### config.mk
export PLATFORM = asap7
export DESIGN_NAME = controle_ula_seq
export DESIGN_NICKNAME = d
export VERILOG_FILES = /design/src/rtl/controle_ula_seq_pkg.sv /design/src/rtl/controle_ula_seq_decod_ula_funct.sv /design/src/rtl/controle_ula_seq.sv
export SDC_FILE = /design/constraint.sdc
export NUM_CORES = 1
export LEC_CHECK = 0
export ABC_AREA = 1
export BUFFER_PORTS_ARGS = -buffer_cell BUFx2_ASAP7_75t_R
export CAP_MARGIN = 5
export CORE_UTILIZATION = 46
export CORNER = WC
export DETAILED_ROUTE_END_ITERATION = 12
export PLACE_DENSITY = 0.85
export SLEW_MARGIN = 15
export SYNTH_ARGS = -nofsm -noshare
export SYNTH_HDL_FRONTEND = slang
export SYNTH_SLANG_ARGS = --single-unit
### constraint.sdc
# times in ps, capacitances in fF
create_clock -name clk -period 330 [get_ports clk]
set_clock_uncertainty 10 [all_clocks]
set_input_delay 66 -clock clk [delete_from_list [all_inputs] [get_ports clk]]
set_output_delay 66 -clock clk [all_outputs]
set_load 10 [all_outputs]
### src/rtl/controle_ula_seq_pkg.sv
// Shared types for the sequenced ALU control: select codes, opULA classes,
// funct values and the control FSM states.
package ula_pkg;

   typedef enum logic [3:0] {
      SEL_PASSA = 4'd0,
      SEL_SOMA  = 4'd1,
      SEL_SUB   = 4'd2,
      SEL_MULT  = 4'd3,
      SEL_DIV   = 4'd4,
      SEL_AND   = 4'd5,
      SEL_OR    = 4'd6,
      SEL_INV   = 4'd7,
      SEL_XOR   = 4'd8,
      SEL_SLL   = 4'd9,
      SEL_SRL   = 4'd10
   } sel_e;

   localparam logic [1:0] OP_PASSA = 2'b00;
   localparam logic [1:0] OP_FUNCT = 2'b01;
   localparam logic [1:0] OP_SUB   = 2'b10;
   localparam logic [1:0] OP_SOMA  = 2'b11;

   localparam logic [5:0] F_SOMA = 6'd0;
   localparam logic [5:0] F_SUB  = 6'd1;
   localparam logic [5:0] F_MULT = 6'd2;
   localparam logic [5:0] F_DIV  = 6'd3;
   localparam logic [5:0] F_AND  = 6'd4;
   localparam logic [5:0] F_OR   = 6'd5;
   localparam logic [5:0] F_INV  = 6'd6;
   localparam logic [5:0] F_XOR  = 6'd7;
   localparam logic [5:0] F_SLL  = 6'd8;
   localparam logic [5:0] F_SRL  = 6'd9;

   typedef enum logic {
      OCIOSO  = 1'b0,
      EXECUTA = 1'b1
   } estado_e;

endpackage

### src/rtl/controle_ula_seq_decod_ula_funct.sv
// Combinational decode of {opULA, funct} into ALU select code, hold latency
// and an invalid-funct flag; shared with the hazard unit.
module decod_ula_funct
   import ula_pkg::*;
#(
   parameter int SELEC_W  = 4,
   parameter int LAT_MULT = 4,
   parameter int LAT_DIV  = 8,
   parameter int CNT_W    = 4
) (
   input  logic [1:0]         opULA_i,
   input  logic [5:0]         funct_i,
   output logic [SELEC_W-1:0] selec_o,
   output logic [CNT_W-1:0]   lat_o,
   output logic               invalido_o
);

   sel_e sel_s;

   always_comb begin
      sel_s      = SEL_PASSA;
      invalido_o = 1'b0;
      case (opULA_i)
         OP_PASSA: sel_s = SEL_PASSA;
         OP_SUB:   sel_s = SEL_SUB;
         OP_SOMA:  sel_s = SEL_SOMA;
         default: begin
            case (funct_i)
               F_SOMA:  sel_s = SEL_SOMA;
               F_SUB:   sel_s = SEL_SUB;
               F_MULT:  sel_s = SEL_MULT;
               F_DIV:   sel_s = SEL_DIV;
               F_AND:   sel_s = SEL_AND;
               F_OR:    sel_s = SEL_OR;
               F_INV:   sel_s = SEL_INV;
               F_XOR:   sel_s = SEL_XOR;
               F_SLL:   sel_s = SEL_SLL;
               F_SRL:   sel_s = SEL_SRL;
               default: invalido_o = 1'b1;
            endcase
         end
      endcase
   end

   always_comb begin
      lat_o = CNT_W'(1);
      if (sel_s == SEL_MULT) lat_o = CNT_W'(LAT_MULT);
      if (sel_s == SEL_DIV)  lat_o = CNT_W'(LAT_DIV);
   end

   assign selec_o = SELEC_W'(sel_s);

endmodule

### src/rtl/controle_ula_seq.sv
// Sequenced ALU control: accepts an op via valid/ready, drives a registered
// select code for the op's latency, with busy/done/error pulses and cancel.
module controle_ula_seq
   import ula_pkg::*;
#(
   parameter int INSTR_W  = 32,
   parameter int SELEC_W  = 4,
   parameter int LAT_MULT = 4,
   parameter int LAT_DIV  = 8,
   parameter int CNT_W    = $clog2((LAT_MULT > LAT_DIV) ? LAT_MULT : LAT_DIV) + 1
) (
   input  logic               clk,
   input  logic               rst,
   input  logic [INSTR_W-1:0] instrucao,
   input  logic [1:0]         opULA,
   input  logic               valido_in,
   output logic               pronto_out,
   input  logic               descartar,
   output logic [SELEC_W-1:0] selec,
   output logic               selec_valido,
   output logic               ula_ocupada,
   output logic               fim_op,
   output logic               erro_funct
);

   estado_e            estado_q;
   logic [CNT_W-1:0]   cnt_q, cnt_d, lat_q;
   logic [SELEC_W-1:0] selec_q;
   logic               valido_q, ocupada_q, fim_q, erro_q;

   logic [SELEC_W-1:0] dec_selec;
   logic [CNT_W-1:0]   dec_lat;
   logic               dec_invalido;
   logic               aceita;
   logic               unused_bits;

   decod_ula_funct #(
      .SELEC_W  (SELEC_W),
      .LAT_MULT (LAT_MULT),
      .LAT_DIV  (LAT_DIV),
      .CNT_W    (CNT_W)
   ) u_decod (
      .opULA_i    (opULA),
      .funct_i    (instrucao[5:0]),
      .selec_o    (dec_selec),
      .lat_o      (dec_lat),
      .invalido_o (dec_invalido)
   );

   assign unused_bits = ^instrucao[INSTR_W-1:6];

   // Final cycle of an op is also a ready cycle, giving back-to-back issue.
   assign pronto_out = ((estado_q == OCIOSO) | fim_q) & ~descartar;
   assign aceita     = valido_in & pronto_out;
   assign cnt_d      = cnt_q + CNT_W'(1);

   always_ff @(posedge clk) begin
      if (rst) begin
         estado_q  <= OCIOSO;
         cnt_q     <= '0;
         lat_q     <= CNT_W'(1);
         selec_q   <= '0;
         valido_q  <= 1'b0;
         ocupada_q <= 1'b0;
         fim_q     <= 1'b0;
         erro_q    <= 1'b0;
      end else begin
         erro_q <= 1'b0;
         if (aceita) begin
            estado_q  <= EXECUTA;
            cnt_q     <= '0;
            lat_q     <= dec_lat;
            selec_q   <= dec_selec;
            valido_q  <= 1'b1;
            fim_q     <= (dec_lat == CNT_W'(1));
            ocupada_q <= (dec_lat != CNT_W'(1));
            erro_q    <= dec_invalido;
         end else if (estado_q == EXECUTA) begin
            if (descartar || fim_q) begin
               estado_q  <= OCIOSO;
               cnt_q     <= '0;
               valido_q  <= 1'b0;
               fim_q     <= 1'b0;
               ocupada_q <= 1'b0;
            end else begin
               cnt_q     <= cnt_d;
               fim_q     <= (cnt_d == lat_q - CNT_W'(1));
               ocupada_q <= (cnt_d != lat_q - CNT_W'(1));
            end
         end
      end
   end

   assign selec        = selec_q;
   assign selec_valido = valido_q;
   assign ula_ocupada  = ocupada_q;
   assign fim_op       = fim_q;
   assign erro_funct   = erro_q;

endmodule

Yosys cells after proc, flatten, opt, wreduce, memory -nomap -nowiden
Index checks and enable logic that the tools add are counted.
Storage, ports and cells
  output and inout bits: 9
  flip-flop bits (word level): 17
  word-level logic and storage cells: 60
  input port bits: 38
Operators by class
  equal/unequal tests: 17
  add/subtract/negate cells: 2
  bitwise operators: 6
  muxes and demuxes: 18
  reduce and logical (&&, ||, !) cells: 9
Operators by type and width (number)
  4-bit case mux with 10 select lines: 1
  6-bit by 3-bit equality test with 1-bit output, second input constant: 4
  1-bit two-way mux: 13
  6-bit by 2-bit equality test with 1-bit output, second input constant: 2
  6-bit by 4-bit equality test with 1-bit output, second input constant: 2
  4-bit case mux with 3 select lines: 1
  10-bit OR reduction: 1
  4-bit two-way mux: 2
  6-bit by 1-bit equality test with 1-bit output, second input constant: 1
  6-bit zero test: 1
  5-bit OR reduction: 1
  4-bit by 1-bit adder with 4-bit output, second input constant: 1
  2-bit equality test, second input constant: 2
  4-bit by 1-bit equality test with 1-bit output, second input constant: 1
  4-bit by 2-bit equality test with 1-bit output, second input constant: 1
  4-bit by 3-bit equality test with 1-bit output, second input constant: 1
  4-bit equality test: 1
  4-bit by 1-bit inequality test with 1-bit output, second input constant: 1
  4-bit inequality test: 1
  2-bit nonzero test: 2
  4-bit by 1-bit subtractor with 4-bit output, second input constant: 1
  3-bit two-way mux: 1
  1-bit NOT: 3
  1-bit bitwise AND: 2
  other kinds (5): 5

Longest topological paths before layout
Gate-level depths: netlist (run 1).
  depth in word-level cells: 8
  mapped depth: 11
  mapped depth without buffers: 11

Modules after synthesis
From an unflattened synthesis (run 1), not the netlist that was laid out.
Second synthesis, totals
  cell total of the unflattened synthesis: 154
  area, all modules: 18.254 µm²
By module, submodules not included
  controle_ula_seq: sequential area each 4.957 µm², times used 1, area an instance 13.355 µm², cells each 103
  decod_ula_funct: sequential area each 0.000 µm², times used 1, area an instance 4.899 µm², cells each 51

Worst setup path before layout (run 1)
OpenSTA, ideal clock, no wires.
  path type: register to register
  start: register fim_q, in the netlist fim_op
  end: register cnt_q[0]
  slack: -89.8 ps
  cell stages (with the launch flop): 8
  data arrival time: 401.5 ps
  required time: 311.8 ps
  setup time: 8.2 ps
  cell sequence: DFFHQNx1 > INVx4 > NOR2x2 > NOR2x2 > AND2x4 > NOR2x1 > OA211x2 > BUFx3
Between the ends
  cells in the longest elaborated chain, start to end: 4
  elaborated cells on any way between the ends: 6
  those cells by class: mux (1); bitwise (3); reduce/logical (2)
RTL lines
  start: declaration: RTL line controle_ula_seq.sv:29  | logic valido_q, ocupada_q, fim_q, erro_q;
  start signal: assignment: RTL line controle_ula_seq.sv:75  | fim_q <= (dec_lat == CNT_W'(1));
  start signal: assignment: RTL line controle_ula_seq.sv:87  | fim_q <= (cnt_d == lat_q - CNT_W'(1));
  1-bit bitwise OR: RTL line controle_ula_seq.sv:53  | assign pronto_out = ((estado_q == OCIOSO) | fim_q) & ~descartar;
  1-bit bitwise AND: RTL line controle_ula_seq.sv:53
  named net pronto_out: RTL line controle_ula_seq.sv:17  | output logic pronto_out,
  1-bit bitwise AND: RTL line controle_ula_seq.sv:54  | assign aceita = valido_in & pronto_out;
  2-bit OR reduction (no source line)
  end signal: assignment: RTL line controle_ula_seq.sv:86  | cnt_q <= cnt_d;
  end: declaration: RTL line controle_ula_seq.sv:27  | logic [CNT_W-1:0] cnt_q, cnt_d, lat_q;
The timed path passes the listed nets, and every way through them passes these cells.
A chain may end at the register's enable or synchronous reset.

Final worst setup path (run 1)
  start: register cnt_q[1]
  end: register fim_q, in the netlist fim_op
Between the ends
  cells in the longest elaborated chain, start to end: 5
RTL lines
  4-bit by 1-bit adder with 4-bit output: RTL line controle_ula_seq.sv:55  | assign cnt_d = cnt_q + CNT_W'(1);
  4-bit equality test: RTL line controle_ula_seq.sv:87
  1-bit two-way mux: RTL line controle_ula_seq.sv:79  | if (descartar || fim_q) begin
  1-bit two-way mux: RTL line controle_ula_seq.sv:78  | end else if (estado_q == EXECUTA) begin
  1-bit two-way mux: RTL line controle_ula_seq.sv:69  | if (aceita) begin
No other way between the ends. The select of a mux whose other input is x is not followed.

==> results of run 1 <==
## metal layers
layer,up-vias,part of all wire (%),track usage [%]
M6,0,0,0
M4,22,4.7,1.82
M1,548,-,-
M7,-,0,0
M2,700,34,11.0
M3,49,56,13.9
M5,0,5.4,2.57
## worst max-delay path, delay by kind of cell, from the launching register on
kind                   cells  cell delay, ps
DFF                        1              96
and+or+nand+nor            4             115
AOI/OAI and AO/OA          3              60
buffers and inverters      2              64
## placed cells by master, fill, tap and decap left out
| master | synthesis | final |
|---|---|---|
| BUFx2 | 4 | 44 |
| INVx1 | 24 | 23 |
| NAND2x1 | 18 | 18 |
| DFFHQNx1 | 16 | 16 |
| AOI21x1 | 11 | 11 |
| NOR2x1 | 11 | 10 |
| INVx2 | 7 | 8 |
| OAI21x1 | 7 | 7 |
| AND3x1 | 7 | 6 |
| NOR2x2 | 4 | 5 |
| AO32x1 | 5 | 5 |
| AO21x1 | 5 | 5 |
| BUFx3 | 2 | 4 |
| NAND2x2 | 3 | 3 |
| NAND3x1 | 3 | 3 |
| OA211x2 | 2 | 2 |
| AND2x4 | 2 | 2 |
| AND2x2 | 2 | 2 |
| XOR2x2 | 2 | 2 |
| AO22x1 | 2 | 2 |
| BUFx6f | 0 | 2 |
| INVx4 | 1 | 1 |
| OR3x1 | 1 | 1 |
| NOR3x1 | 1 | 1 |
| INVx3 | 1 | 1 |
| AOI211x1 | 1 | 1 |
| AND3x4 | 0 | 1 |
| XNOR2x2 | 1 | 1 |
| OA21x2 | 1 | 1 |
| AND4x1 | 1 | 1 |
| BUFx4f | 0 | 1 |
## cells by family after synthesis
group / share of synthesized area, %
xor+xnor: 2.90
buf+inv: 12.6
flops: 28.1
simple gates: 33.0
compound gates: 23.5
## per-stage QoR
step | cell area [um2] | hold WS (ps)
6_report | 21.5 | 37.9
5_1_grt | 21.5 | 33.3
4_1_cts | 21.0 | 32.2
3_5_place_dp | 20.5 | 85.1
3_3_place_gp | 20.5 | 84.0
2_1_floorplan | 16.7 | 81.5
## power by group through the flow
stage | combinational [W] | clock [W] | sequential (W)
after floorplan | 0.0000206 | 0 | 0.0000503
after global placement | 0.0000286 | 0 | 0.0000499
after detailed placement | 0.0000293 | 0 | 0.0000500
after CTS | 0.0000298 | 0.0000271 | 0.0000481
after global routing | 0.0000323 | 0.0000285 | 0.0000482
final | 0.0000312 | 0.0000265 | 0.0000481
## flip-flops by register name (all words and copies together) (netlist names)
register and cells:
selec 4, selec_valido 1, erro_funct 1, estado_q 1, lat_q 3, fim_op 1
ula_ocupada 1, cnt_q 4
## worst paths after layout
| check | to | slack, ps | depth (start not counted) |
|---|---|---|---|
| hold reg to reg | selec[2] | 85 | 2 |
| hold / removal | selec_valido | 38 | 3 |
| setup / recovery | fim_op | -38 | 9 |
| setup reg to reg | fim_op | -38 | 9 |
## area by class of cell
type | instances | area (um2)
clock buffer | 4 | 0.335
fill | 163 | 12.2
inverter | 33 | 1.63
multi-input combinational | 90 | 10.0
sequential | 16 | 4.67
tap | 42 | 1.22
timing repair buffer | 47 | 3.63
## repair_timing
action | CTS | global route
endpoints found under the setup margin | 4 | 5
pin swaps | 1 | 2
endpoints found under the hold margin | 0 | 0
resized for setup | 4 | 6
setup buffers | 1 | 4
==> reports/metrics.csv, run 1 <==
stage;metric;value;unit
pwr;swShare;33.1;%
finish;area_growth;29.6;%
clocking;cts.sinks;16;
logic_synthesis;synth_area;16.6;um2
hold_path;hold_start;rst;
pwr;pwr-share-comb;29.5;%
detailed_routing;m2_length;107;um
logic_synthesis;ys.flop_type;DFFHQNx1;
detailed_routing;detail_route.wl_per_cell;1.36;um
sta;period_share;111;%
critical_path;crit_top_cell;AOI21x1;
finish;drive_gt1_share;42.1;%
logic_synthesis;synth_cell_types;28;
floorplanning;io_pins;47;
clocking;hold_buffers;0;
pwr;peakVddDrop;1.53;mV
logic_synthesis;synth_area_leaders;DFFHQNx1 (28%), NAND2x1 (9.5%), AOI21x1 (7.7%);
sta;slew_headroom;74.2;%
critical_path;worstPathCellList;INVx1 > AND3x1 > NAND2x1 > AOI21x1 > NOR2x1 > BUFx3 > NOR2x1 > AOI21x1 > AOI21x1;
detailed_routing;via_per_inst;5.69;
floorplanning;die_w;8.01;um
logic_synthesis;syn-num-nets;183;
placement;place.gp.congestion;0.495;
global_routing;grt_overflow;0;
pwr;p_seq_share;45.5;%
global_routing;grt_max_degree;10;
pwr;p_switching;0.0000350;W
pwr;clkPwrFrac;25.0;%
clocking;clock_latency;67;ps
logic_synthesis;synth-async-reset-ratio;0;%
placement;place_ws;-62.3;ps
logic_synthesis;yosysTopAreaCellShare;28.1;%
pwr;power_leakage;263;nW
critical_path;reg2reg_from;cnt_q[1];
global_routing;grt_pass1_wl;519;um
sta;slew_viol_final;0;
flow_run;drv_cap;0;
sta;setup_violations;5;
sta;setup_slack;-37.5;ps
placement;dp_hpwl;254;um
critical_path;setup.worst_path.end_class;register;
sta;hold_viol;0;
pwr;power;0.000106;W
detailed_routing;dr_wl_m3;177;um
floorplanning;die_y;8.01;um
placement;dp.cells;223;
sta;period_minus_slack;368;ps
critical_path;crit_fanout;3;
finish;instances_no_fill;232;
detailed_routing;route.m4.wl;15;um
detailed_routing;drc;0;
critical_path;cp-start-kind;register;
global_routing;first_global_vias;1325;
critical_path;slowest_delay;96;ps
floorplanning;die-area;64.1;um2
sta;rsz0062_at_grt;true;
sta;tightest_slew;82.5;ps
detailed_routing;dr_total_vias;1319;
detailed_routing;drt-total-wl;316;um
logic_synthesis;yosysSeqAreaShare;28.1;%
detailed_routing;ant_nets;0;
finish;final_nets;229;
detailed_routing;dr.pass1.iters;2;
clocking;cts.path.max_buffers;2;
clocking;h-tree-depth;1;
sta;final.setup.tns;-104;ps
logic_synthesis;yosysMostFrequentCell;INVx1;
sta;fmax;2720;MHz
logic_synthesis;yosysTopAreaCell;DFFHQNx1;
floorplanning;placementRows;21;
critical_path;cp.arrival;403;ps
floorplanning;coreArea;33.7;um2
detailed_routing;drt_iter0_drc;24;
critical_path;path_class;register to register;
run_status;violations;negative setup slack;
critical_path;cp.required;366;ps
finish;utilization;63.9;%
clocking;cts-root-buf;BUFx2;
finish;n_antenna_cell;0;
run_status;outcome;finished, violations left;
pwr;p_int;0.0000705;W
clocking;numCtsBuffers;3;
placement;portBuffers;20;
clocking;path_clk_slew;46;ps
critical_path;crit_start;cnt_q[1];
logic_synthesis;ys_ff_latch;16;
clocking;cts_tree;done;
logic_synthesis;syn_avg_cell_area;0.114;um2
global_routing;track_usage;6.06;%
hold_path;hp-class;input port to register;
critical_path;slowest_stage;DFFHQNx1;
logic_synthesis;synthTopCellsByCount;INVx1 (24), NAND2x1 (18), DFFHQNx1 (16);
logic_synthesis;syn-instance-count;145;
floorplanning;start_util;49.3;%
pwr;power_density;4920;nW/um2
logic_synthesis;yosysWarnings;1;
(Power assumes the default switching activity.)
==> inputs of run 2 (changes only) <==
- MAX_ROUTING_LAYER: default -> M5
==> run 2 against run 1 <==
- the flow still finishes with violations (negative setup slack)
- combinational power about the same
- utilization unchanged
- sequential power about the same
- sequential share of layout area unchanged
- setup slack improved by 0.44 ps
- sequential cell count unchanged
- largest cell class unchanged
==> reports/metrics.csv, run 2 (same netlist as run 1, synthesis figures left out) <==
stage;metric;value;unit;change
pwr;p_int;0.0000705;W;about the same
sta;rsz0062_at_grt;true;;
pwr;swShare;33.1;%;about the same
pwr;p_seq_share;45.5;%;about the same
finish;layout_common_cells;BUFx2 (44), INVx1 (23), NAND2x1 (18), DFFHQNx1 (16), AOI21x1 (11);;
critical_path;cp.required;365;ps;about the same
placement;dp_hpwl;254;um;unchanged
floorplanning;io_pins;47;;unchanged
critical_path;cp-start-kind;register;;
hold_path;hp-class;input port to register;;
finish;drive_gt1_share;42.1;%;unchanged
placement;portBuffers;20;;unchanged
sta;setup_violations;5;;unchanged
pwr;power_leakage;263;nW;unchanged
critical_path;cp.arrival;402;ps;about the same
critical_path;cpLargestDelayFamily;simple AND/OR/NAND/NOR gates;;
finish;final_common_cell;BUFx2;;
global_routing;grt_pass1_wl;523;um;+0.77%
placement;place_ws;-62.3;ps;-0.0855 ps
finish;utilization;63.9;%;unchanged
sta;slew_viol_final;0;;unchanged
clocking;clock_latency;67;ps;about the same
run_status;violations;negative setup slack;;
floorplanning;start_util;49.3;%;unchanged
floorplanning;die_w;8.01;um;unchanged
flow_run;drv_cap;0;;unchanged
finish;final_nets;229;;unchanged
pwr;pwr-share-comb;29.5;%;about the same
critical_path;r2r.worst_path.cells;8;;-1
global_routing;grt_max_degree;10;;unchanged
clocking;cts.path.max_buffers;2;;unchanged
detailed_routing;detail_route.wl_per_cell;1.36;um;-0.32%
detailed_routing;dr_total_vias;1320;;+0.076%
clocking;numCtsBuffers;3;;unchanged
sta;hold_viol;0;;unchanged
detailed_routing;drc;0;;unchanged
critical_path;path_class;register to register;;
sta;setup_slack;-37.1;ps;+0.443 ps
critical_path;worstPathCellList;OR3x1 > NAND2x1 > AOI21x1 > NOR2x1 > OAI21x1 > NAND2x1 > OAI21x1 > AOI21x1;;
clocking;cts_tree;done;;
global_routing;first_global_vias;1315;;-0.75%
critical_path;crit_fanout;5;;+2
finish;n_antenna_cell;0;;unchanged
clocking;cts.sinks;16;;unchanged
detailed_routing;dr.pass1.iters;2;;unchanged
critical_path;slowest_stage;DFFHQNx1;;
pwr;peakVddDrop;1.53;mV;about the same
global_routing;grt_overflow;0;;unchanged
hold_path;holdPathStages;3;;unchanged
critical_path;slowest_delay;96;ps;about the same
clocking;cts-root-buf;BUFx2;;
clocking;hold_buffers;0;;unchanged
sta;period_minus_slack;367;ps;-0.443 ps
placement;place.gp.congestion;0.520;;+5.1%
critical_path;setup.worst_path.end_class;register;;
sta;slew_headroom;74.4;%;+0.17 points
finish;area_growth;29.6;%;unchanged
detailed_routing;via_per_inst;5.69;;about the same
detailed_routing;ant_nets;0;;unchanged
sta;fmax;2720;MHz;+0.12%
floorplanning;placementRows;21;;unchanged
detailed_routing;drt-total-wl;315;um;-0.32%
run_status;outcome;finished, violations left;;
detailed_routing;drt_iter0_drc;24;;unchanged
sta;period_share;111;%;-0.13 points
global_routing;track_usage;7.91;%;+1.8 points
pwr;p_switching;0.0000350;W;about the same
sta;final.setup.tns;-103;ps;+0.688 ps
floorplanning;die-area;64.1;um2;unchanged
critical_path;cp.depth;8;;-1
sta;tightest_slew;82.0;ps;-0.530 ps
floorplanning;coreArea;33.7;um2;unchanged
clocking;path_clk_slew;46;ps;about the same
pwr;clkPwrFrac;25.1;%;about the same
pwr;power;0.000106;W;about the same
pwr;power_density;4920;nW/um2;about the same
critical_path;path_buf_inv;0;;-2
clocking;h-tree-depth;1;;unchanged
floorplanning;die_y;8.01;um;unchanged
## run 2: per-stage QoR
stage          hold slack [ps]  instance area [um2]  std cells
3_5_place_dp              85.1                 20.5        223
3_3_place_gp              84.0                 20.5        223
4_1_cts                   32.2                 21.0        228
6_report                  37.7                 21.5        232
2_1_floorplan             81.5                 16.7        145
5_1_grt                   33.2                 21.5        232
## run 2: final cells by class
class                   count  area (um2)
clock buffers               4       0.335
repair buffers             47        3.63
inverters                  33        1.63
multi-input cells          90        10.0
flip-flops and latches     16        4.67
well taps                  42        1.22
fillers                   163        12.2
## run 2: power by group through the flow
stage | Sequential (W) | Clock, W | Combinational (W)
after floorplan | 0.0000503 | 0 | 0.0000206
final | 0.0000481 | 0.0000265 | 0.0000312
after global routing | 0.0000482 | 0.0000285 | 0.0000323
after detailed placement | 0.0000500 | 0 | 0.0000293
after global placement | 0.0000499 | 0 | 0.0000286
after CTS | 0.0000481 | 0.0000271 | 0.0000298
## run 2: worst paths after layout
check | from | endpoint | slack [ps]
setup / recovery | cnt_q[1] | ula_ocupada | -37
hold reg to reg | selec[2] | selec[2] | 85
setup reg to reg | cnt_q[1] | ula_ocupada | -37
hold / removal | rst | selec_valido | 38
## run 2: worst min-delay path: cells and delay by family
family	cells	cell delay [ps]
buf+inv	2	41
compound gates	1	35
## run 2: routing by layer
layer  vias to the layer above  GRT usage [%]  part of all wire (%)  wire (um)
M3                          51           14.1                    57        178
M1                         548              -                     -          -
M6                           0              -                     0          0
M7                           -              -                     0          0
M5                           0           2.30                   4.8         15
M4                          22           1.51                   3.8         12
M2                         699           11.3                    35        109
## run 2: repair_timing
item / in CTS / in global routing
setup buffers: 1 / 4
pin swaps: 1 / 2
resized for setup: 4 / 6
endpoints found under the setup margin: 4 / 5
==> inputs of run 3 (changes only) <==
- CELL_PAD_IN_SITES_DETAIL_PLACEMENT: default -> 1
- CELL_PAD_IN_SITES_GLOBAL_PLACEMENT: default -> 1
- CORE_UTILIZATION: 46 -> 34
- REMOVE_ABC_BUFFERS: default -> 1
==> run 3 against run 2 <==
- the run still ends with negative setup slack unresolved
- clock power decreased by 20%
- non-clock buffer count increased by 3
- sequential share of layout area decreased by 0.40 points
- worst hold slack improved by 3.7 ps
- register-to-register slack improved by 2 ps
- sequential cell count unchanged
- global-route usage decreased by 1.3 points
- highest routed layer unchanged
==> reports/metrics.csv, run 3 (same netlist as run 1, synthesis figures left out) <==
stage;metric;value;unit;change
sta;rsz0062_at_grt;true;;
sta;fmax;2740;MHz;+0.56%
floorplanning;placementRows;25;;+19%
critical_path;reg2reg_from;cnt_q[1];;
sta;slew_headroom;74.2;%;-0.19 points
run_status;outcome;finished, violations left;;
floorplanning;die_y;8.99;um;+12%
sta;whs;41.4;ps;+3.65 ps
hold_path;hp-class;input port to register;;
detailed_routing;drc;0;;unchanged
pwr;peakVddDrop;0.800;mV;-48%
run_status;violations;negative setup slack;;
placement;dp_hpwl;260;um;+2.5%
floorplanning;die_w;8.99;um;+12%
sta;period_share;111;%;-0.62 points
placement;place.gp.congestion;0.540;;+3.9%
detailed_routing;via_per_inst;5.19;;-8.7%
sta;slew_viol_final;0;;unchanged
critical_path;path_class;register to register;;
clocking;cts_tree;done;;
critical_path;setup.worst_path.end_class;register;;
clocking;path_clk_slew;45;ps;-2 ps
finish;area_growth;32.1;%;
critical_path;cpLargestDelayFamily;simple AND/OR/NAND/NOR gates;;
critical_path;cp-start-kind;register;;
clocking;cts-root-buf;BUFx2;;
floorplanning;io_pins;47;;unchanged
finish;layout_common_cells;BUFx2 (47), INVx1 (22), NAND2x1 (17), DFFHQNx1 (16), AOI21x1 (11);;
floorplanning;start_util;35.6;%;-14 points
critical_path;slowest_delay;98;ps;+2 ps
critical_path;worstPathCellList;INVx1 > AND3x2 > NAND2x1 > AOI21x1 > NOR2x1 > BUFx2 > NOR2x1 > AOI21x1 > AOI21x1;;
pwr;power_density;4580;nW/um2;-7.0%
detailed_routing;ant_nets;0;;unchanged
detailed_routing;drt-total-wl;313;um;-0.63%
global_routing;grt_overflow;0;;unchanged
critical_path;crit_top_cell;AOI21x1;;
sta;tightest_slew;82.6;ps;+0.596 ps
detailed_routing;dr_total_vias;1257;;-4.8%
sta;setup_violations;11;;+6
detailed_routing;detail_route.wl_per_cell;1.29;um;-4.7%
floorplanning;coreArea;46.7;um2;+39%
clocking;cts.sinks;16;;unchanged
flow_run;drv_cap;0;;unchanged
sta;setup_slack;-35.0;ps;+2.04 ps
floorplanning;die-area;80.7;um2;+26%
placement;portBuffers;20;;unchanged
global_routing;grt_pass1_wl;527;um;+0.76%
critical_path;crit_fanout;3;;-2
finish;final_nets;232;;+1.3%
pwr;power_leakage;266;nW;+0.99%
finish;drive_gt1_share;45.3;%;+3.2 points
sta;final.setup.tns;-169;ps;-66.5 ps
global_routing;first_global_vias;1314;;-0.076%
clocking;clock_latency;64;ps;-3 ps
critical_path;cp.required;369;ps;+4 ps
sta;hold_viol;0;;unchanged
finish;n_antenna_cell;0;;unchanged
sta;period_minus_slack;365;ps;-2.04 ps
global_routing;grt_max_degree;10;;unchanged
finish;final_common_cell;BUFx2;;
detailed_routing;drt_iter0_drc;5;;-79%
critical_path;path_buf_inv;2;;+2
detailed_routing;dr.pass1.iters;2;;unchanged
clocking;cts.path.max_buffers;2;;unchanged
clocking;numCtsBuffers;3;;unchanged
critical_path;slowest_stage;DFFHQNx1;;
global_routing;track_usage;6.64;%;-1.3 points
hold_path;hold_start;rst;;
critical_path;crit_start;cnt_q[1];;
clocking;h-tree-depth;1;;unchanged
critical_path;cp.arrival;404;ps;+2 ps
clocking;hold_buffers;0;;unchanged
-- run 3: cell count changes in the layout (fill, tap and decap cells not counted), sizes merged --
cell  previous run  this run
BUF             51        53
-- run 3: worst min-delay path, stage by stage --
cell     delay (ps)
BUFx2            26
BUFx2            36
AOI21x1          14
-- run 3: path summary, 6_finish.rpt --
path                  to  slack (ps)  cells after the start
max               fim_op         -35                      9
min          ula_ocupada          41                      3
max reg2reg       fim_op         -35                      9
min reg2reg     selec[2]          84                      2
-- run 3: layer usage --
layer  vias to the layer above  routed length (um)  part of all wire [%]  global-route usage, %
M7                           -                   0                     0                      -
M6                           0                   0                     0                      -
M1                         553                   -                     -                      -
M3                          33                 177                    57                   11.8
M5                           0                   9                   2.9                   1.81
M4                          12                  15                   4.8                   1.31
M2                         659                 111                    35                   9.43
-- run 3: per-stage QoR --
stage | worst slack (ps) | cell area, um2 | power [W] | util [%] | instances
final | -35.0 | 21.9 | 0.000100 | 47.0 | 242
after global routing | -45.5 | 21.9 | 0.000103 | 47.0 | 242
after CTS | -39.0 | 21.3 | 0.000100 | 45.8 | 239
after detailed placement | -59.3 | 20.7 | 0.0000792 | 44.3 | 231
after global placement | -59.2 | 20.7 | 0.0000788 | 44.3 | 231
after floorplan | -78.2 | 16.1 | 0.0000699 | - | 139
-- run 3: area by class of cell --
type / count / area [um2]
tap: 50 / 1.46
multi-input combinational: 90 / 10.1
inverter: 33 / 1.66
sequential: 16 / 4.67
fill: 337 / 24.7
clock buffer: 3 / 0.219
timing repair buffer: 50 / 3.79
-- run 3: repair_timing --
action / CTS / global route
gates resized for setup: 4 / 11
pin swaps: 6 / 5
endpoints found under the setup margin: 10 / 16
setup buffers: 5 / 3
-- run 3: power breakdown --
part / internal, W / leakage [nW] / total, W / switching [W]
Combinational: 0.0000121 / 220 / 0.0000311 / 0.0000188
Sequential: 0.0000470 / 42.3 / 0.0000481 / 0.00000108
Clock: 0.00000735 / 2.83 / 0.0000211 / 0.0000137
Total: 0.0000664 / 266 / 0.000100 / 0.0000336
